Note: the PDK is modified. The flow below ran on IHP SG13G2 with a modified .lib file, in which the cells' delays, pin capacitances and power were randomly rescaled. The results are therefore not those of the original IHP SG13G2. The other PDK files (.lef, .gds, wire RC) are unchanged.

## src/rtl/fibonacci_engine.sv

```systemverilog
// fibonacci_engine: Fibonacci term generator with loadable seeds, term count,
// optional pacing and a valid/ready output stream. Flags wrap-around of the
// running sum and toggles a status LED on every accepted term.
//
// Stream handshake: term_valid_out is high only in EMIT and does not depend
// on term_ready_in. A term is transferred on a rising clock edge where
// term_valid_out and term_ready_in are both high. While valid is high and
// ready is low, term_out and term_index_out hold steady.
module fibonacci_engine #(
  parameter int DATA_WIDTH   = 8,
  parameter int COUNT_WIDTH  = 8,
  parameter int PERIOD       = 1600,
  parameter int PERIOD_WIDTH = 11
) (
  input  logic                   clock_in,
  input  logic                   reset_in,
  input  logic                   start_in,
  input  logic [DATA_WIDTH-1:0]  seed_a_in,
  input  logic [DATA_WIDTH-1:0]  seed_b_in,
  input  logic [COUNT_WIDTH-1:0] count_in,
  input  logic                   paced_in,
  input  logic                   term_ready_in,
  output logic                   term_valid_out,
  output logic [DATA_WIDTH-1:0]  term_out,
  output logic [COUNT_WIDTH-1:0] term_index_out,
  output logic                   busy_out,
  output logic                   done_out,
  output logic                   overflow_out,
  output logic                   led_out
);

  typedef enum logic [1:0] {
    S_IDLE = 2'd0,
    S_EMIT = 2'd1,
    S_WAIT = 2'd2,
    S_DONE = 2'd3
  } state_t;

  // WAIT lasts PERIOD-1 cycles, so handshakes are exactly PERIOD cycles apart.
  localparam logic [PERIOD_WIDTH-1:0] TMR_LOAD = PERIOD_WIDTH'(PERIOD - 2);

  state_t                  state_q;
  logic [DATA_WIDTH-1:0]   a_q;
  logic [DATA_WIDTH-1:0]   b_q;
  logic [COUNT_WIDTH-1:0]  rem_q;
  logic [COUNT_WIDTH-1:0]  idx_q;
  logic [PERIOD_WIDTH-1:0] tmr_q;
  logic                    mode_q;
  logic                    ovf_q;
  logic                    led_q;

  // Full-width sum keeps the carry-out for the wrap flag.
  logic [DATA_WIDTH:0] sum_d;
  logic                final_d;

  assign sum_d   = {1'b0, a_q} + {1'b0, b_q};
  assign final_d = (rem_q == COUNT_WIDTH'(1));

  // Single FSM: run control, datapath registers, wrap flag and LED.
  always_ff @(posedge clock_in) begin
    if (reset_in) begin
      state_q <= S_IDLE;
      a_q     <= '0;
      b_q     <= '0;
      rem_q   <= '0;
      idx_q   <= '0;
      tmr_q   <= '0;
      mode_q  <= 1'b0;
      ovf_q   <= 1'b0;
      led_q   <= 1'b0;
    end else begin
      case (state_q)
        S_IDLE: begin
          if (start_in) begin
            a_q     <= seed_a_in;
            b_q     <= seed_b_in;
            rem_q   <= count_in;
            idx_q   <= '0;
            mode_q  <= paced_in;
            ovf_q   <= 1'b0;
            state_q <= (count_in == '0) ? S_DONE : S_EMIT;
          end
        end
        S_EMIT: begin
          if (term_ready_in) begin
            a_q   <= b_q;
            b_q   <= sum_d[DATA_WIDTH-1:0];
            idx_q <= idx_q + COUNT_WIDTH'(1);
            rem_q <= rem_q - COUNT_WIDTH'(1);
            led_q <= ~led_q;
            if (final_d) begin
              // The sum after the last term is never emitted, so its carry is ignored.
              state_q <= S_DONE;
            end else begin
              ovf_q <= ovf_q | sum_d[DATA_WIDTH];
              if (mode_q) begin
                tmr_q   <= TMR_LOAD;
                state_q <= S_WAIT;
              end
            end
          end
        end
        S_WAIT: begin
          if (tmr_q == '0) begin
            state_q <= S_EMIT;
          end else begin
            tmr_q <= tmr_q - PERIOD_WIDTH'(1);
          end
        end
        S_DONE: begin
          state_q <= S_IDLE;
        end
        default: begin
          state_q <= S_IDLE;
        end
      endcase
    end
  end

  // Outputs decoded from state and registers only.
  assign term_valid_out = (state_q == S_EMIT);
  assign term_out       = a_q;
  assign term_index_out = idx_q;
  assign busy_out       = (state_q != S_IDLE);
  assign done_out       = (state_q == S_DONE);
  assign overflow_out   = ovf_q;
  assign led_out        = led_q;

endmodule

```

## config.mk

```make
export PLATFORM = ihp-sg13g2
export DESIGN_NAME = fibonacci_engine
export DESIGN_NICKNAME = d
export VERILOG_FILES = /design/src/rtl/fibonacci_engine.sv
export SDC_FILE = /design/constraint.sdc
export NUM_CORES = 1
export LEC_CHECK = 0
export ABC_AREA = 1
export BUFFER_PORTS_ARGS = -buffer_cell sg13g2_buf_2
export CAP_MARGIN = 20
export CORE_AREA = 18 18 102 146
export DETAILED_ROUTE_END_ITERATION = 10
export DIE_AREA = 0 0 120 164
export LIB_FILES = /design/modified/sg13g2_stdcell_typ_1p20V_25C.lib
export PLACE_DENSITY = 0.72
export SETUP_SLACK_MARGIN = 0.2
export SLEW_MARGIN = 20
export SYNTH_ARGS = -nofsm -noshare
export SYNTH_HDL_FRONTEND = slang
export SYNTH_SLANG_ARGS = --single-unit
```

## constraint.sdc

```tcl
create_clock -name clock_in -period 3.6 [get_ports clock_in]
set_input_delay 0 -clock clock_in [delete_from_list [all_inputs] [get_ports clock_in]]
set_output_delay 0 -clock clock_in [all_outputs]
set_load 0.05 [all_outputs]
```

## ihp-sg13g2_excerpts/config.mk

```make
# Some lines of ihp-sg13g2/config.mk
# The design's config.mk overrides what is set with ?=.
export DONT_USE_CELLS += \
sg13g2_lgcp_1 \
sg13g2_sighold \
sg13g2_slgcp_1 \
sg13g2_dfrbp_2
export CORE_MARGIN ?= 17.5
export PLACE_DENSITY ?= 0.65
export MIN_ROUTING_LAYER    ?= Metal2
export MAX_ROUTING_LAYER    ?= Metal5
```

## ihp-sg13g2_excerpts/tech.lef

```lef
# Some lines of ihp-sg13g2/lef/sg13g2_tech.lef
LAYER Metal2
  TYPE ROUTING ;
  DIRECTION VERTICAL ;
  PITCH 0.48 ;
  WIDTH 0.20 ;
END Metal2
LAYER Metal3
  TYPE ROUTING ;
  DIRECTION HORIZONTAL ;
  PITCH 0.42 ;
  WIDTH 0.20 ;
END Metal3
LAYER Metal4
  TYPE ROUTING ;
  DIRECTION VERTICAL ;
  PITCH 0.48 ;
  WIDTH 0.20 ;
END Metal4
LAYER Metal5
  TYPE ROUTING ;
  DIRECTION HORIZONTAL ;
  PITCH 0.42 ;
  WIDTH 0.20 ;
END Metal5
# Some lines of ihp-sg13g2/lef/sg13g2_stdcell.lef
SITE CoreSite
  CLASS CORE ;
  SIZE 0.48 BY 3.78 ;
END CoreSite
```

## ihp-sg13g2_excerpts/setRC.tcl

```tcl
# Some lines of ihp-sg13g2/setRC.tcl
# kohm/um and pF/um, for estimates until the routed wires are extracted.
set_layer_rc -layer Metal2 -resistance 2.53519E-03 -capacitance 1.69121E-04
set_layer_rc -layer Metal3 -resistance 1.54329E-03 -capacitance 1.82832E-04
set_layer_rc -layer Metal4 -resistance 6.31424E-04 -capacitance 1.66454E-04
set_layer_rc -layer Metal5 -resistance 6.84051E-04 -capacitance 8.57431E-05
set_wire_rc -signal -resistance 2.07259E-03 -capacitance 1.73072E-04
set_wire_rc -clock -resistance 2.48603E-03 -capacitance 1.44812E-04
```

## ihp-sg13g2_excerpts/modified/cells.lib

```liberty
/* modified .lib (not the original values) */
/* Excerpt of the modified library that the flow read. Cells: for some kinds of gate, the type with
   the most instances after synthesis of the first run. Some cells of the worst setup path after
   layout of the first run are included. Delay tables are given for some arcs of that path, cut to
   the rows and columns near its slews and loads. Where several tables fit an arc's edges, the
   slowest sets its delay; tables that set no delay on this path are left out. Further tables are
   examples, with their first few index points only. Other cells, attributes and tables are omitted.
   */
/* /design/modified/sg13g2_stdcell_typ_1p20V_25C.lib (modified) */
library (sg13g2_stdcell_typ_1p20V_25C) {
  delay_model : table_lookup;
  capacitive_load_unit (1,pf);
  leakage_power_unit : "1pW";
  time_unit : "1ns";
  voltage_unit : "1V";
  nom_voltage : 1.2;
  power_lut_template (POWER_7x7ds1) {
    variable_1 : input_transition_time;
    variable_2 : total_output_net_capacitance;
  }
  lu_table_template (TIMING_DELAY_7x7ds1) {
    variable_1 : input_net_transition;
    variable_2 : total_output_net_capacitance;
  }
  power_lut_template (passive_POWER_7x1ds1) {
    variable_1 : input_transition_time;
  }
  cell (sg13g2_a21oi_1) {
    area : 9.072;
    cell_leakage_power : 84.713;
    pin (Y) {
      direction : "output";
      function : "!((A1*A2)+B1)";
      timing () {
        related_pin : "B1";
        timing_sense : negative_unate;
        timing_type : combinational;
        when : "(A1 * !A2)";
        cell_rise (TIMING_DELAY_7x7ds1) {
          index_1 ("0.0966, 0.174");
          index_2 ("0.001, 0.0234, 0.039");
          values ( \
            "0.0964902, 0.287711, 0.410326", \
            "0.118885, 0.333076, 0.45697" \
          );
        }
      }
      internal_power () {
        related_pin : "B1";
        rise_power (POWER_7x7ds1) {
          index_1 ("0.0186, 0.0966");
          index_2 ("0.001, 0.0234, 0.039");
          values ( \
            "0.00229297, 0.00275047, 0.00270826", \
            "0.00223219, 0.00249601, 0.00254512" \
          );
        }
      }
    }
    pin (A1) {
      direction : "input";
      capacitance : 0.0030742;
      rise_capacitance : 0.00304564;
      fall_capacitance : 0.00310276;
    }
    pin (A2) {
      direction : "input";
      capacitance : 0.00311048;
      rise_capacitance : 0.00315774;
      fall_capacitance : 0.00306322;
    }
    pin (B1) {
      direction : "input";
      capacitance : 0.00293586;
      rise_capacitance : 0.00300778;
      fall_capacitance : 0.00286395;
    }
  }
  cell (sg13g2_and2_1) {
    area : 9.072;
    cell_leakage_power : 111.464;
    pin (X) {
      direction : "output";
      function : "(A*B)";
      timing () {
        related_pin : "A";
        timing_sense : positive_unate;
        timing_type : combinational;
        cell_rise (TIMING_DELAY_7x7ds1) {
          index_1 ("0.0186, 0.0966, 0.174");
          index_2 ("0.001, 0.0234, 0.039");
          values ( \
            "0.0901646, 0.183712, 0.243148", \
            "0.133943, 0.228813, 0.288146", \
            "0.162671, 0.258665, 0.318305" \
          );
        }
      }
    }
    pin (A) {
      direction : "input";
      capacitance : 0.00226288;
      rise_capacitance : 0.00226449;
      fall_capacitance : 0.00226126;
    }
    pin (B) {
      direction : "input";
      capacitance : 0.00225715;
      rise_capacitance : 0.00230465;
      fall_capacitance : 0.00220964;
    }
  }
  cell (sg13g2_buf_1) {
    area : 7.2576;
    cell_leakage_power : 108.111;
    pin (X) {
      direction : "output";
      function : "A";
      timing () {
        related_pin : "A";
        timing_sense : positive_unate;
        timing_type : combinational;
        cell_fall (TIMING_DELAY_7x7ds1) {
          index_1 ("0.0186, 0.0966, 0.174, 0.3294");
          index_2 ("0.001, 0.0234, 0.039");
          values ( \
            "0.0837903, 0.171547, 0.227011", \
            "0.135915, 0.225996, 0.281565", \
            "0.167619, 0.259908, 0.31565", \
            "0.211033, 0.309397, 0.364988" \
          );
        }
      }
    }
    pin (A) {
      direction : "input";
      capacitance : 0.00199178;
      rise_capacitance : 0.0020176;
      fall_capacitance : 0.00196596;
    }
  }
  cell (sg13g2_dfrbpq_1) {
    area : 48.9888;
    cell_leakage_power : 372.677;
    pin (Q) {
      direction : "output";
      function : "IQ";
      timing () {
        related_pin : "CLK";
        timing_sense : non_unate;
        timing_type : rising_edge;
        cell_rise (TIMING_DELAY_7x7ds1) {
          index_1 ("0.0186, 0.0966, 0.174");
          index_2 ("0.001, 0.0234");
          values ( \
            "0.250099, 0.35449", \
            "0.310213, 0.415523", \
            "0.351283, 0.4564" \
          );
        }
      }
    }
    pin (CLK) {
      direction : "input";
      capacitance : 0.00285277;
      rise_capacitance : 0.00305843;
      fall_capacitance : 0.00261283;
      internal_power () {
        rise_power (passive_POWER_7x1ds1) {
          index_1 ("0.0186, 0.0966, 0.174");
          values ( \
            "0.0117096, 0.0113001, 0.0113281" \
          );
        }
      }
    }
    pin (D) {
      direction : "input";
      capacitance : 0.00146221;
      rise_capacitance : 0.00145182;
      fall_capacitance : 0.00147261;
    }
    pin (RESET_B) {
      direction : "input";
      capacitance : 0.00523926;
      rise_capacitance : 0.00524949;
      fall_capacitance : 0.00523073;
    }
    ff (IQ,IQN) {
      clear : "RESET_B'";
      clocked_on : "CLK";
      next_state : "D";
    }
  }
  cell (sg13g2_inv_1) {
    area : 5.4432;
    cell_leakage_power : 63.6332;
    pin (Y) {
      direction : "output";
      function : "!(A)";
      timing () {
        related_pin : "A";
        timing_sense : negative_unate;
        timing_type : combinational;
        cell_rise (TIMING_DELAY_7x7ds1) {
          index_1 ("0.0966, 0.174");
          index_2 ("0.001, 0.0234, 0.039");
          values ( \
            "0.0585551, 0.187247, 0.253343", \
            "0.0727052, 0.236714, 0.310518" \
          );
        }
      }
    }
    pin (A) {
      direction : "input";
      capacitance : 0.00240866;
      rise_capacitance : 0.00245213;
      fall_capacitance : 0.0023652;
    }
  }
  cell (sg13g2_nand2_1) {
    area : 7.2576;
    cell_leakage_power : 79.6207;
    pin (Y) {
      direction : "output";
      function : "!(A*B)";
      timing () {
        related_pin : "A";
        timing_sense : negative_unate;
        timing_type : combinational;
        cell_fall (TIMING_DELAY_7x7ds1) {
          index_1 ("0.174, 0.3294");
          index_2 ("0.001, 0.0234");
          values ( \
            "0.10129, 0.309845", \
            "0.128334, 0.396019" \
          );
        }
      }
    }
    pin (A) {
      direction : "input";
      capacitance : 0.00265506;
      rise_capacitance : 0.00269343;
      fall_capacitance : 0.00261668;
    }
    pin (B) {
      direction : "input";
      capacitance : 0.00273987;
      rise_capacitance : 0.00284835;
      fall_capacitance : 0.00263138;
    }
  }
  cell (sg13g2_nor2_1) {
    area : 7.2576;
    cell_leakage_power : 49.7541;
    pin (Y) {
      direction : "output";
      function : "!(A+B)";
      internal_power () {
        related_pin : "B";
        rise_power (POWER_7x7ds1) {
          index_1 ("0.0186, 0.0966");
          index_2 ("0.001, 0.0234");
          values ( \
            "0.00176056, 0.00208986", \
            "0.00169482, 0.00189022" \
          );
        }
      }
    }
    pin (A) {
      direction : "input";
      capacitance : 0.00249336;
      rise_capacitance : 0.00246999;
      fall_capacitance : 0.00251673;
    }
    pin (B) {
      direction : "input";
      capacitance : 0.00239363;
      rise_capacitance : 0.00245407;
      fall_capacitance : 0.00233318;
    }
  }
  cell (sg13g2_nor2b_1) {
    area : 9.072;
    pin (Y) {
      direction : "output";
      function : "!(A+!B_N)";
      timing () {
        related_pin : "A";
        timing_sense : negative_unate;
        timing_type : combinational;
        cell_rise (TIMING_DELAY_7x7ds1) {
          index_1 ("0.0186, 0.0966, 0.174");
          index_2 ("0.001, 0.0234, 0.039");
          values ( \
            "0.0480379, 0.2286, 0.351228", \
            "0.0792256, 0.27657, 0.399354", \
            "0.0960382, 0.322051, 0.446772" \
          );
        }
      }
    }
    pin (A) {
      direction : "input";
      capacitance : 0.00239725;
      rise_capacitance : 0.00245785;
      fall_capacitance : 0.00233666;
    }
    pin (B_N) {
      direction : "input";
      capacitance : 0.00185806;
      rise_capacitance : 0.00188283;
      fall_capacitance : 0.00183331;
    }
  }
  cell (sg13g2_o21ai_1) {
    area : 9.072;
    cell_leakage_power : 72.1848;
    pin (Y) {
      direction : "output";
      function : "!((A1+A2)*B1)";
      timing () {
        related_pin : "A1";
        timing_sense : negative_unate;
        timing_type : combinational;
        cell_rise (TIMING_DELAY_7x7ds1) {
          index_1 ("0.0186, 0.0966");
          index_2 ("0.001, 0.0234");
          values ( \
            "0.102267, 0.342149", \
            "0.145883, 0.391729" \
          );
        }
      }
    }
    pin (A1) {
      direction : "input";
      capacitance : 0.00394471;
      rise_capacitance : 0.00405309;
      fall_capacitance : 0.00383634;
    }
    pin (A2) {
      direction : "input";
      capacitance : 0.0039085;
      rise_capacitance : 0.00412722;
      fall_capacitance : 0.00368978;
    }
    pin (B1) {
      direction : "input";
      capacitance : 0.00375527;
      rise_capacitance : 0.00386056;
      fall_capacitance : 0.00364998;
    }
  }
  cell (sg13g2_tiehi) {
    area : 7.2576;
    cell_leakage_power : 37.743;
    pin (L_HI) {
      direction : "output";
      function : "1";
    }
  }
  cell (sg13g2_xor2_1) {
    area : 14.5152;
    cell_leakage_power : 146.005;
    pin (X) {
      direction : "output";
      function : "(A^B)";
      timing () {
        related_pin : "A";
        timing_sense : non_unate;
        timing_type : combinational;
        cell_rise (TIMING_DELAY_7x7ds1) {
          index_1 ("0.0186, 0.0966, 0.174");
          index_2 ("0.001, 0.0234, 0.039");
          values ( \
            "0.0857403, 0.278374, 0.410308", \
            "0.127516, 0.3267, 0.459063", \
            "0.153081, 0.36738, 0.500852" \
          );
        }
      }
    }
    pin (A) {
      direction : "input";
      capacitance : 0.00471112;
      rise_capacitance : 0.00476719;
      fall_capacitance : 0.00465504;
    }
    pin (B) {
      direction : "input";
      capacitance : 0.0042112;
      rise_capacitance : 0.00427775;
      fall_capacitance : 0.00414465;
    }
  }
}
```

The following results are with the modified .lib, not the original.
* Yosys cells after proc, flatten, opt, wreduce, memory -nomap -nowiden *
Cells that the tools add are included.

operators by class
  bitwise logic cells = 2
  muxes and demuxes = 28
  reduce and logical (&&, ||, !) cells = 12
  eq/ne operators = 11
  add/subtract/negate cells = 4

operator list
  operator                                                                 count
  8-bit 2-to-1 mux                                                         8
  8-bit case mux with 2 select lines                                       4
  11-bit 2-to-1 mux                                                        4
  11-bit case mux with 2 select lines                                      1
  2-bit 2-to-1 mux                                                         6
  11-bit zero test                                                         1
  11-bit by 1-bit subtractor with 11-bit output, second input constant     1
  2-bit inequality test, second input constant                             5
  8-bit by 8-bit adder with 9-bit output                                   1
  8-bit by 1-bit adder with 8-bit output, second input constant            1
  8-bit by 1-bit == test with 1-bit output, second input constant          1
  8-bit zero test                                                          1
  2-bit case mux with 4 select lines                                       1
  4-bit AND reduction                                                      2
  8-bit by 1-bit subtractor with 8-bit output, second input constant       1
  2-bit nonzero test                                                       3
  5-bit AND reduction                                                      1
  2-bit == test, second input constant                                     2
  2-bit AND reduction                                                      2
  1-bit 2-to-1 mux                                                         3
  3-bit by 1-bit inequality test with 1-bit output, second input constant  1
  3-bit AND reduction                                                      1
  2-bit by 1-bit == test with 1-bit output, second input constant          1
  2-bit zero test                                                          1
  4 further kinds                                                          4

storage, ports and cells
  register bits after elaboration = 48
  output and inout bits = 21
  word-level logic and storage cells = 66
  input port bits = 29

* Longest topological paths before layout *
Gate-level depths: netlist of the first run.

  word-level depth = 5
  mapped depth = 18
  gate-level depth less buffers = 18

* Worst setup path after synthesis of the first run *
Ideal clock, no wire load.

  kind = register -> register
  start point = register a_q[0] (netlist: term_out[0])
  end point = register b_q[7]
  stages on the path, launching flop included = 18
  path buffers = 0
  data arrival time = 2085 ps
  slack = 1316 ps
  data required time = 3401 ps
  period minus slack after synthesis = 2284 ps
  library setup time = 199 ps
  path through = dfrbpq_1 -> nor2b_1 -> a21oi_1 -> nor2b_1 -> nor2b_1 -> nor2b_1 -> nor2b_1 -> nor2b_1 -> nor2b_1 -> nor2b_1 -> nor2b_1 -> nor2b_1 -> nor2_1 -> nor2_1 -> nor3_1 -> nor2b_1 -> nor2b_1 -> nor2b_1

between the ends
  longest elaborated chain between the ends = 3

ends and longest elaborated chain
  item                                    line  source
  from (decl)                             43    logic [DATA_WIDTH-1:0] a_q;
  from (signal assigned)                  75    a_q <= seed_a_in;
  from (signal assigned)                  86    a_q <= b_q;
  8-bit by 8-bit adder with 9-bit output  56    assign sum_d = {1'b0, a_q} + {1'b0, b_q};
  8-bit 2-to-1 mux                        85    if (term_ready_in) begin
  8-bit case mux with 2 select lines      72    case (state_q)
  to (signal assigned)                    76    b_q <= seed_b_in;
  to (signal assigned)                    87    b_q <= sum_d[DATA_WIDTH-1:0];
  to (decl)                               44    logic [DATA_WIDTH-1:0] b_q;

No other way between the ends. The select of a mux whose other input is x is not followed.
A chain may end at the register's enable or synchronous reset.

* Final worst setup path of the first run *
  start point = register state_q[0]
  end point = register b_q[7]

between the ends
  longest elaborated chain between the ends = 3
  elaborated cells between the ends (all ways) = 7
  classes of those cells = eq/ne (3); mux (1); reduce/logical (3)

ends and longest elaborated chain
  item                                                                                 line  source
  from (decl)                                                                          42    state_t state_q;
  from (signal assigned)                                                               81    state_q <= (count_in == '0) ? S_DONE : S_EMIT;
  2-bit by 1-bit == test with 1-bit output / 2-bit zero test (equally long branches)   72
  2-bit inequality test (no source line) / 2-bit nonzero test (equally long branches)  -
  3-bit AND reduction (no source line)                                                 -

Several ways; a longest one is shown, not always the timed one.

* Use of the excerpt's cells after synthesis of the first run *
instances and area
  library cell      count  total area (µm²)
  a21oi_1           69     626.0
  dfrbpq_1          48     2351.5
  inv_1             40     217.7
  nor2_1            39     283.0
  o21ai_1           28     254.0
  nor2b_1           24     217.7
  nand2_1           23     166.9
  buf_1             13     94.3
  xor2_1            7      101.6
  and2_1            2      18.1
  tiehi             1      7.3
  other types (16)  68     749.3
  all cells         362    5087.5

* Slew, load and delay along the final worst setup path of the first run *
Extracted parasitics: loads include the wires, and delays are computed at the effective capacitance, not at the whole load.

start of the path
  kind = register -> register
  clock arrival at the launching flip-flop = 0.3928 ns

arcs
  library cell  timing arc  edge in and out  wire delay to the input (ns)  input transition (ns)  load (pF)  cell delay (ns)  arrival at the output (ns)
  dfrbpq_1      CLK -> Q    rise -> rise     0.0000                        0.0740                 0.0100     0.3351           0.7280
  inv_1         A -> Y      rise -> fall     0.0001                        0.0803                 0.0124     0.1066           0.8347
  nor2_2        B -> Y      fall -> rise     0.0001                        0.0811                 0.0275     0.1883           1.0232
  nand2_1       A -> Y      rise -> fall     0.0002                        0.1781                 0.0062     0.1510           1.1744
  inv_1         A -> Y      fall -> rise     0.0000                        0.1107                 0.0250     0.2029           1.3773
  nor2_1        B -> Y      rise -> fall     0.0002                        0.1710                 0.0074     0.1120           1.4895
  buf_1         A -> X      fall -> fall     0.0000                        0.0817                 0.0319     0.2456           1.7352
  buf_1         A -> X      fall -> fall     0.0000                        0.1661                 0.0218     0.2495           1.9847
  buf_1         A -> X      fall -> fall     0.0004                        0.1236                 0.0292     0.2584           2.2436
  a21oi_1       B1 -> Y     fall -> rise     0.0001                        0.1540                 0.0030     0.1313           2.3750
  nor2b_1       B_N -> Y    rise -> rise     0.0000                        0.0991                 0.0030     0.1608           2.5358
  nor2b_1       A -> Y      rise -> fall     0.0000                        0.0747                 0.0030     0.0588           2.5946
  nor2b_1       A -> Y      fall -> rise     0.0000                        0.0372                 0.0031     0.0726           2.6672

at the end point
  data arrival time = 2.6673 ns
  data required time = 3.8087 ns
  slack = 1.1414 ns

The following results are with the modified .lib, not the original.
==> results of run 1 <==
[registers in the layout, summed over array words and instances, names as in the netlist, 2 cells and up]
name	count
state_q	2
rem_q	8
tmr_q	11
b_q	8
term_index_out	8
term_out	8
[layout make-up]
cell class	count	area, µm²	area share [%]
tie	48	348	5.47
timing repair buffer	93	945	14.8
multi-input combinational	254	2360	37.1
clock buffer	9	131	2.05
inverter	42	236	3.70
sequential	48	2350	36.9
[routing by layer]
layer	vias up	share of wire, %	track usage [%]
Metal1	1471	-	-
Metal2	1131	62	21.1
Metal3	39	36	9.41
Metal4	0	1.8	0
Metal5	-	0	0
[stage by stage]
stage | std cells | utilization [%]
2_1_floorplan | 409 | -
3_3_place_gp | 465 | 56.8
3_5_place_dp | 465 | 56.8
4_1_cts | 494 | 61.2
5_1_grt | 494 | 61.2
6_report | 494 | 61.2
[where the power goes]
| group | switching [mW] | internal (mW) |
|---|---|---|
| logic | 0.527 | 0.289 |
| registers | 0.0771 | 0.983 |
| clock network | 0.115 | 0.0630 |
| total | 0.719 | 1.33 |
[logic make-up (layout without fill, tap and decap cells)]
family | count (synthesis) | count (layout) | synth area share (%)
xor+xnor | 9 | 9 | 2.57
compound gates | 114 | 114 | 21.9
flops | 48 | 48 | 46.2
other cells | 1 | 48 | 0.143
simple gates | 131 | 131 | 22.0
buf+inv | 59 | 144 | 7.20
[worst max-delay path, cell delays in order, from the launching register on]
cell and delay (ps):
dfrbpq_1 340, inv_1 110, nor2_2 190, nand2_1 150
inv_1 200, nor2_1 110, buf_1 250, buf_1 250
buf_1 260, a21oi_1 130, nor2b_1 160, nor2b_1 60
nor2b_1 70
[worst max-delay path by stage]
stage	slack, ps	start	cells past startpoint	endpoint
after global routing	800	term_out[0]	17	b_q[7]
after CTS	1140	state_q[0]	12	b_q[7]
final	1140	state_q[0]	12	b_q[7]
after floorplan	1320	term_out[0]	17	b_q[7]
after global placement	1290	state_q[0]	12	b_q[7]
after detailed placement	1180	state_q[0]	12	b_q[7]
[timing repair]
item	CTS	global route
gates resized for setup	0	0
hold endpoints to repair	21	0
endpoints found under the setup margin	0	0
hold buffers	20	0
[cell usage in the layout (no fill, tap or decap), types with 9 or more instances in the layout]
cell type / count
nand2_1: 23
nor3_1: 17
buf_4: 9
buf_1: 24
nor2_1: 39
o21ai_1: 28
nor2b_1: 24
a221oi_1: 11
dlygate4sd3_1: 20
inv_1: 40
buf_2: 49
tiehi: 48
a21oi_1: 69
dfrbpq_1: 48
==> run_results.csv, run 1 <==
group,metric,value,unit
run_status,status,"completed",
logic_synthesis,post_synth_main_area_contributors,"dfrbpq_1 (46%), a21oi_1 (12%), nor2_1 (5.6%)",
clock_network,root_buffer,"buf_4",
clock_network,cts_made_buffers,9,
logic_synthesis,synth_area_per_cell,14.1,µm²
sta,fin_setup_tns,0,ps
global_routing,overflow,0,
worst_setup_path,worstPathMaxFanout,8,
placement,dpl.hpwl,7.89,mm
layout,final_design_area_no_fill,6370,µm²
clock_network,cts_tree,"done",
sta,whs,13.6,ps
power_and_ir_drop,power.density,322,nW/µm²
global_routing,grt_util_all_layers,7.28,%
min_path,worstHoldPathCells,3,
sta,max-slew-margin-rel,88.1,%
sta,fmax,0.407,GHz
clock_network,clkSlewWorstSetupHoldPaths,80,ps
sta,hold_viol,0,
clock_network,cts_setup_buffers,0,
clock_network,htreeDepth,3,
min_path,hold_start,"count_in[3]",
global_routing,grt_max_degree,9,
route,dr.pass1.iters,4,
clock_network,clkSinkCount,48,
layout,nFillCells,588,
sta,finalClockSkew,7.58,ps
layout,num-nets-final,525,
die,dieWidth,120,µm
worst_setup_path,arrival,2670,ps
route,drt_iter0_drc,184,
sta,finalWorstSetupSlack,1140,ps
global_routing,grt_pass1_wl,15.9,mm
logic_synthesis,ys_types,27,
logic_synthesis,syn_inst,362,
die,io_pins,50,
route,wl_metal3,3.65,mm
power_and_ir_drop,peakVddDrop,2230,µV
worst_setup_path,startpoint_type,"flip-flop",
worst_setup_path,r2r_end,"b_q[7]",
placement,pre_cts_slack,1180,ps
worst_setup_path,reg2reg_from,"state_q[0]",
route,drc_errors,0,
sta,drv_fanout,0,
layout,area_growth_syn_to_layout,25.3,%
logic_synthesis,synth-seq-cells,48,
placement,placed_cell_area,5920,µm²
logic_synthesis,yosysMostFrequentCell,"a21oi_1",
global_routing,antenna_found_initial,0,
clock_network,ctsLongestPathBuffers,2,
route,vias,2641,
logic_synthesis,yosysWarningCount,1,
job,max_cap_violations,0,
worst_setup_path,cp-end-kind,"flip-flop",
global_routing,first_global_vias,2598,
sta,setup_viol,0,
logic_synthesis,synth-main-ff-cell,"dfrbpq_1",
die,n_tap_cell,0,
placement,gp_congestion,0.466,
power_and_ir_drop,p_total,2.05,mW
sta,timing.final.crit_share,68.3,%
power_and_ir_drop,p_leak,192,nW
logic_synthesis,synthesis.area,5090,µm²
worst_setup_path,crit_type,"reg -> reg",
die,start_util,48.8,%
die,core_area,10400,µm²
die,die_h,164,µm
sta,period_needed,2460,ps
layout,antennaDiodeCount,0,
logic_synthesis,synth_seq_area_share,46.2,%
min_path,min_to,"rem_q[3]",
sta,rsz0062_at_grt,"no",
route,wl_per_cell,20.3,µm
route,wl,10.0,mm
sta,finalMaxSlewViolations,0,
route,dr_wl_metal4,180,µm
die,die-area,19700,µm²
layout,drive_above_1_share,14.8,%
logic_synthesis,synth_top_area_share,46.2,%
route,antenna_left,0,
logic_synthesis,netlist_top_cells_count,"a21oi_1 (69), dfrbpq_1 (48), inv_1 (40)",
die,placementRows,33,
worst_setup_path,required,3810,ps
placement,port_buffers,49,
min_path,min_path_type,"in -> reg",
route,avgViaCountPerCell,5.35,
route,metal2Wirelength,6.18,mm
logic_synthesis,yosysTopAreaCell,"dfrbpq_1",
worst_setup_path,ff2ff_setup_slack,1140,ps
sta,tightest_slew,300,ps
worst_setup_path,rr_worst_depth,12,
clock_network,insertion_delay,400,ps
Power figures use the tool's default switching activity.
==> inputs of run 2 (changes only) <==
--- a/config.mk
+++ b/config.mk
@@ -5,14 +5,14 @@
 export SDC_FILE = /design/constraint.sdc
 export NUM_CORES = 1
 export LEC_CHECK = 0
-export ABC_AREA = 1
+export ABC_AREA = 0
 export BUFFER_PORTS_ARGS = -buffer_cell sg13g2_buf_2
 export CAP_MARGIN = 20
-export CORE_AREA = 18 18 102 146
+export CORE_AREA = 18 18 106 152
 export DETAILED_ROUTE_END_ITERATION = 10
-export DIE_AREA = 0 0 120 164
+export DIE_AREA = 0 0 124 170
 export LIB_FILES = /design/modified/sg13g2_stdcell_typ_1p20V_25C.lib
-export PLACE_DENSITY = 0.72
+export PLACE_DENSITY = 0.71
 export SETUP_SLACK_MARGIN = 0.2
 export SLEW_MARGIN = 20
 export SYNTH_ARGS = -nofsm -noshare
==> constraint.sdc (replaced) <==
create_clock -name clock_in -period 2.6 [get_ports clock_in]
set_input_delay 0 -clock clock_in [delete_from_list [all_inputs] [get_ports clock_in]]
set_output_delay 0 -clock clock_in [all_outputs]
set_load 0.05 [all_outputs]
The following results are with the modified .lib, not the original.
==> run 2 against run 1 <==
Compared with the run above: maximum frequency grew 9.1%; sequential share of layout area shrank 2.4 points; global-route usage grew 0.22 points; design area grew 6.9%; clock skew grew 2.3 ps; final cell count grew 7.7%; via count grew 18%; setup slack lost 800 ps; sequential power grew 8%; critical path type unchanged; largest cell class unchanged; largest power group unchanged; highest routed layer unchanged.
==> run_results.csv, run 2 <==
group,metric,value,unit
global_routing,use_metal2,21.7,%
die,placementRows,35,
power_and_ir_drop,seqPwrFrac,67.1,%
power_and_ir_drop,switching_share,23.1,%
worst_setup_path,crit_type,"reg -> reg",
power_and_ir_drop,power.internal,1.32,mW
logic_synthesis,synth_comb_area_leader,"simple AND/OR/NAND/NOR gates",
logic_synthesis,synth_top_area_share,41.9,%
clock_network,clkSlewWorstSetupHoldPaths,80,ps
sta,finalClockSkew,9.91,ps
worst_setup_path,crit_end,"b_q[7]",
route,drt_iter0_drc,196,
die,die-area,21100,µm²
worst_setup_path,startpoint_type,"flip-flop",
layout,area_growth_syn_to_layout,21.2,%
sta,setup_viol,0,
route,wl_metal3,4.23,mm
power_and_ir_drop,clkPwrFrac,14.3,%
logic_synthesis,synth-main-ff-cell,"dfrbpq_1",
logic_synthesis,ys_types,36,
power_and_ir_drop,p_leak,217,nW
sta,drv_fanout,0,
logic_synthesis,synth-seq-cells,48,
logic_synthesis,syn_inst,398,
worst_setup_path,reg2reg_from,"term_out[0]",
worst_setup_path,r2r_end,"b_q[7]",
die,core_area,11600,µm²
clock_network,htreeDepth,3,
placement,gp_congestion,0.525,
worst_setup_path,ff2ff_setup_slack,350,ps
global_routing,antenna_found_initial,0,
clock_network,cts_made_buffers,9,
route,dr_wl_metal4,520,µm
placement,dpl.hpwl,8.81,mm
global_routing,grt_max_degree,9,
logic_synthesis,synthesis.area,5620,µm²
global_routing,grt-busiest-layer,"Metal2",
clock_network,cts_tree,"done",
global_routing,use_metal4,0.315,%
layout,layout_common_cells,"buf_2 (54), nor2_1 (50), dfrbpq_1 (48), tiehi (48), a21oi_1 (47)",
route,metal2Wirelength,6.58,mm
clock_network,insertion_delay,390,ps
route,drc_errors,0,
global_routing,overflow,0,
layout,instances_no_fill,532,
global_routing,grt_util_all_layers,7.49,%
worst_setup_path,setup.worst_path.start,"term_out[0]",
sta,fmax,0.444,GHz
layout,fin_util,58.9,%
logic_synthesis,synth_seq_area_share,41.9,%
logic_synthesis,yosysWarningCount,1,
min_path,min_path_type,"in -> reg",
logic_synthesis,synth.area.mux_share,1.61,%
die,n_tap_cell,0,
worst_setup_path,arrival,2450,ps
die,io_pins,50,
route,wl,11.3,mm
run_status,status,"completed",
worst_setup_path,worstPathMaxFanout,6,
sta,hold_viol,0,
layout,top_register,"tmr_q",
layout,num-nets-final,563,
route,antenna_left,0,
sta,tightest_slew,351,ps
logic_synthesis,post_synth_main_area_contributors,"dfrbpq_1 (42%), a21oi_1 (7.6%), o21ai_1 (6.9%)",
global_routing,first_global_vias,2969,
power_and_ir_drop,combPwrFrac,18.7,%
layout,antennaDiodeCount,0,
die,dieWidth,124,µm
layout,final_design_area_no_fill,6810,µm²
sta,rsz0062_at_grt,"no",
power_and_ir_drop,p_total,1.72,mW
logic_synthesis,synth_area_per_cell,14.1,µm²
sta,max-slew-margin-rel,86.0,%
sta,timing.final.crit_share,86.7,%
layout,multiInputGateArea,2940,µm²
sta,fin_setup_tns,0,ps
route,dr.pass1.iters,4,
sta,period_needed,2250,ps
job,max_cap_violations,0,
layout,nFillCells,692,
logic_synthesis,netlist_top_cells_count,"nor2_1 (50), dfrbpq_1 (48), a21oi_1 (47)",
worst_setup_path,rr_worst_depth,7,
logic_synthesis,synth-simple-area-share,25.6,%
layout,drive_above_1_share,13.3,%
layout,largest_reg_flops,11,
logic_synthesis,yosysMostFrequentCell,"nor2_1",
global_routing,use_metal3,9.65,%
clock_network,ctsLongestPathBuffers,2,
power_and_ir_drop,power_switching,398,µW
route,avgViaCountPerCell,5.85,
layout,final_common_cell,"buf_2",
placement,place_inst,503,
clock_network,root_buffer,"buf_4",
worst_setup_path,cp-end-kind,"flip-flop",
sta,finalMaxSlewViolations,0,
logic_synthesis,synth-xor-area-share,2.58,%
clock_network,clkSinkCount,48,
route,wl_per_cell,21.3,µm
logic_synthesis,yosysTopAreaCell,"dfrbpq_1",
power_and_ir_drop,power.density,253,nW/µm²
die,start_util,48.6,%
die,die_h,170,µm
global_routing,grt_pass1_wl,18.2,mm
power_and_ir_drop,peakVddDrop,1970,µV
logic_synthesis,synth_compound_area_share,22.6,%
placement,placed_cell_area,6420,µm²
worst_setup_path,required,2800,ps
route,vias,3112,
placement,port_buffers,49,
layout,ff_latch_area,2350,µm²
run 2: repair_timing:
item,CTS,global route
resized for setup,0,1
setup buffers,0,8
hold endpoints to repair,14,0
endpoints found under the setup margin,0,11
hold buffers,12,0
run 2: stage by stage:
| stage | hold slack [ps] | setup slack [ps] |
|---|---|---|
| floorplan | 182 | 339 |
| global placement | 256 | 304 |
| detailed placement | 268 | 292 |
| CTS | 5.10 | 244 |
| global route | 27.1 | 189 |
| finish | 33.0 | 346 |
run 2: logic make-up (layout without fill, tap and decap cells):
group,after synthesis,in the layout
xor+xnor,10,10
simple gates,165,165
flops,48,48
compound gates,128,128
other cells,1,48
mux,5,5
buf+inv,41,128
run 2: area by class of cell:
cell class | instances | area share [%]
Tie cell | 48 | 5.11
Inverter | 18 | 1.44
Sequential cell | 48 | 34.5
Multi-Input combinational cell | 308 | 43.2
Timing Repair Buffer | 101 | 13.8
Clock buffer | 9 | 1.92
run 2: worst min-delay path by stage:
stage                       from        to  slack (ps)  depth (start not counted)
floorplan            count_in[0]  rem_q[0]         180                          2
global placement        reset_in  tmr_q[2]         260                          2
detailed placement      reset_in  tmr_q[4]         270                          2
CTS                 seed_b_in[2]    b_q[2]           5                          5
global route         count_in[7]  rem_q[7]          30                          4
finish              seed_b_in[2]    b_q[2]          30                          5
run 2: power groups by stage:
stage / logic [mW] / clock network (mW) / registers (mW)
after floorplan: 0.216 / 0 / 1.19
after global placement: 0.304 / 0 / 1.18
after detailed placement: 0.309 / 0 / 1.18
after CTS: 0.319 / 0.257 / 1.15
after global routing: 0.362 / 0.284 / 1.16
final: 0.322 / 0.245 / 1.15
run 2: critical path, stage by stage, from the launching register on:
cell,delay [ps]
dfrbpq_1,410
a22oi_1,190
o21ai_1,350
buf_1,240
a21o_1,200
a22oi_1,180
or4_1,410
nand3_1,70
run 2: per-layer routing:
metal,share of wire [%],up-vias
Metal1,-,1646
Metal2,58,1363
Metal3,37,103
Metal4,4.6,0
Metal5,0,-
==> inputs of run 3 (changes only) <==
==> config.mk (replaced) <==
export PLATFORM = ihp-sg13g2
export DESIGN_NAME = fibonacci_engine
export DESIGN_NICKNAME = d
export VERILOG_FILES = /design/src/rtl/fibonacci_engine.sv
export SDC_FILE = /design/constraint.sdc
export NUM_CORES = 1
export LEC_CHECK = 0
export ABC_AREA = 0
export BUFFER_PORTS_ARGS = -buffer_cell sg13g2_buf_4
export CAP_MARGIN = 20
export CORE_AREA = 18 18 100 163
export DETAILED_ROUTE_END_ITERATION = 10
export DIE_AREA = 0 0 118 181
export LIB_FILES = /design/modified/sg13g2_stdcell_typ_1p20V_25C.lib
export PLACE_DENSITY = 0.7
export SETUP_SLACK_MARGIN = 0.2
export SLEW_MARGIN = 20
export SYNTH_ARGS = -nofsm -noshare
export SYNTH_HDL_FRONTEND = slang
export SYNTH_SLANG_ARGS = --single-unit
export TNS_END_PERCENT = 50
The following results are with the modified .lib, not the original.
==> run 3 against run 2 <==
Compared with the run above: critical endpoint is now tmr_q[0]; combinational power grew 2%; flip-flop and latch count stayed put; highest routed layer unchanged; maximum frequency down 0.62%; utilization is 0.51 points higher; design area grew 2.3%; setup slack got worse by 14 ps; wire length rose by 0.72%.
==> run_results.csv, run 3 (synthesis results as in run 2) <==
group,metric,value,unit
clock_network,ctsResizeCount,0,
worst_setup_path,ff2ff_setup_slack,330,ps
run_status,status,"completed",
worst_setup_path,rr_worst_depth,7,
power_and_ir_drop,seqPwrFrac,63.1,%
sta,drv_fanout,0,
die,n_tap_cell,0,
layout,largest_reg_flops,11,
sta,finalClockSkew,6.71,ps
sta,whs,11.5,ps
route,wl,11.4,mm
die,placementRows,38,
power_and_ir_drop,combPwrFrac,17.8,%
route,antenna_left,0,
worst_setup_path,reg2reg_from,"tmr_q[2]",
worst_setup_path,arrival,2340,ps
die,start_util,47.9,%
global_routing,antenna_found_initial,0,
die,die-area,21400,µm²
power_and_ir_drop,p_leak,226,nW
worst_setup_path,crit_end,"tmr_q[0]",
worst_setup_path,startpoint_type,"flip-flop",
layout,drive_above_1_share,13.1,%
layout,ff_latch_area,2350,µm²
worst_setup_path,crit_path_cell_trace,"nor4_2, nand4_1, o21ai_1, buf_2, and2_1, a21oi_1, nor2_1",
route,drt_iter0_drc,152,
placement,gp_congestion,0.495,
job,max_cap_violations,0,
placement,port_buffers,49,
route,vias,3067,
sta,fin_setup_tns,0,ps
layout,layout_common_cells,"nor2_1 (50), buf_4 (49), dfrbpq_1 (48), tiehi (48), a21oi_1 (47)",
die,dieWidth,118,µm
sta,finalWorstSetupSlack,331,ps
sta,fmax,0.441,GHz
layout,antennaDiodeCount,0,
global_routing,overflow,0,
layout,num-nets-final,551,
clock_network,htreeDepth,3,
power_and_ir_drop,power.internal,1.42,mW
global_routing,first_global_vias,2949,
die,core_area,11700,µm²
sta,hold_viol,0,
sta,timing.final.crit_share,87.3,%
min_path,min_path_type,"in -> reg",
clock_network,insertion_delay,300,ps
clock_network,ctsLongestPathBuffers,2,
global_routing,grt_util_all_layers,7.64,%
die,die_h,181,µm
clock_network,root_buffer,"buf_8",
power_and_ir_drop,power_switching,422,µW
route,dr.pass1.iters,4,
worst_setup_path,cp-end-kind,"flip-flop",
layout,final_common_cell,"nor2_1",
placement,dpl.hpwl,9.09,mm
sta,max-slew-margin-rel,81.4,%
sta,rsz0062_at_grt,"yes",
worst_setup_path,path_delay_family,"simple AND/OR/NAND/NOR gates",
sta,setup_viol,0,
route,avgViaCountPerCell,5.90,
power_and_ir_drop,peakVddDrop,1970,µV
worst_setup_path,path_depth,7,
sta,tightest_slew,466,ps
worst_setup_path,crit_buf_inv,1,
worst_setup_path,worstPathMaxFanout,8,
min_path,hold_start,"paced_in",
worst_setup_path,crit_type,"reg -> reg",
clock_network,cts_made_buffers,9,
power_and_ir_drop,switching_share,22.9,%
worst_setup_path,required,2680,ps
worst_setup_path,r2r_end,"tmr_q[0]",
global_routing,grt_max_degree,9,
placement,pre_cts_slack,324,ps
power_and_ir_drop,clkPwrFrac,19.1,%
route,drc_errors,0,
route,wl_per_cell,21.9,µm
sta,finalMaxSlewViolations,0,
sta,period_needed,2270,ps
worst_setup_path,slowest_stage,"dfrbpq_1",
worst_setup_path,setup.worst_path.start,"tmr_q[2]",
layout,multiInputGateArea,2940,µm²
clock_network,cts_tree,"done",
layout,nFillCells,678,
die,io_pins,50,
layout,area_growth_syn_to_layout,24.0,%
clock_network,clkSlewWorstSetupHoldPaths,50,ps
layout,top_register,"tmr_q",
worst_setup_path,cpPeakStageDelay,370,ps
power_and_ir_drop,power.density,265,nW/µm²
global_routing,grt_pass1_wl,18.6,mm
clock_network,clkSinkCount,48,
-- run 3: area by class of cell --
cell class,instances,share of cell area (%)
Clock buffer,9,3.05
Sequential cell,48,33.7
Multi-Input combinational cell,308,42.2
Tie cell,48,5.00
Timing Repair Buffer,89,14.6
Inverter,18,1.41
-- run 3: layer usage --
layer / GRT usage, % / wire length [µm] / vias up
Metal4: 0.262 / 394 / 0
Metal5: 0 / 0 / -
Metal1: - / - / 1629
Metal2: 22.2 / 6880 / 1356
Metal3: 9.66 / 4140 / 82
-- run 3: worst min-delay path: stages --
cell	delay (ps)
buf_4	90
nand3b_1	70
a21oi_1	80
-- run 3: how the worst min path moves through the flow --
stage,endpoint,cells past startpoint
after floorplan,rem_q[0],2
after global placement,rem_q[0],3
after detailed placement,rem_q[0],3
after CTS,mode_q,3
after global routing,mode_q,3
final,mode_q,3
-- run 3: what timing repair did --
item,CTS,global route
setup buffers,0,5
hold buffers,1,0
endpoints found under the setup margin,0,7
endpoints found under the hold margin,1,0
-- run 3: through the flow --
| stage | cells | utilization (%) | cell area, µm² | power, mW |
|---|---|---|---|---|
| final | 520 | 59.4 | 6970 | 1.85 |
| after global routing | 520 | 59.4 | 6970 | 1.93 |
| after CTS | 515 | 59.1 | 6930 | 1.85 |
| after detailed placement | 505 | 57.2 | 6700 | 1.50 |
| after global placement | 505 | 57.2 | 6700 | 1.50 |
| after floorplan | 445 | - | 5960 | 1.40 |
-- run 3: power groups by stage --
| stage | Clock [mW] | Combinational (mW) | Sequential (mW) |
|---|---|---|---|
| 2_1_floorplan | 0 | 0.216 | 1.19 |
| 3_3_place_gp | 0 | 0.318 | 1.18 |
| 3_5_place_dp | 0 | 0.323 | 1.18 |
| 4_1_cts | 0.365 | 0.326 | 1.16 |
| 5_1_grt | 0.394 | 0.367 | 1.17 |
| 6_report | 0.352 | 0.329 | 1.16 |
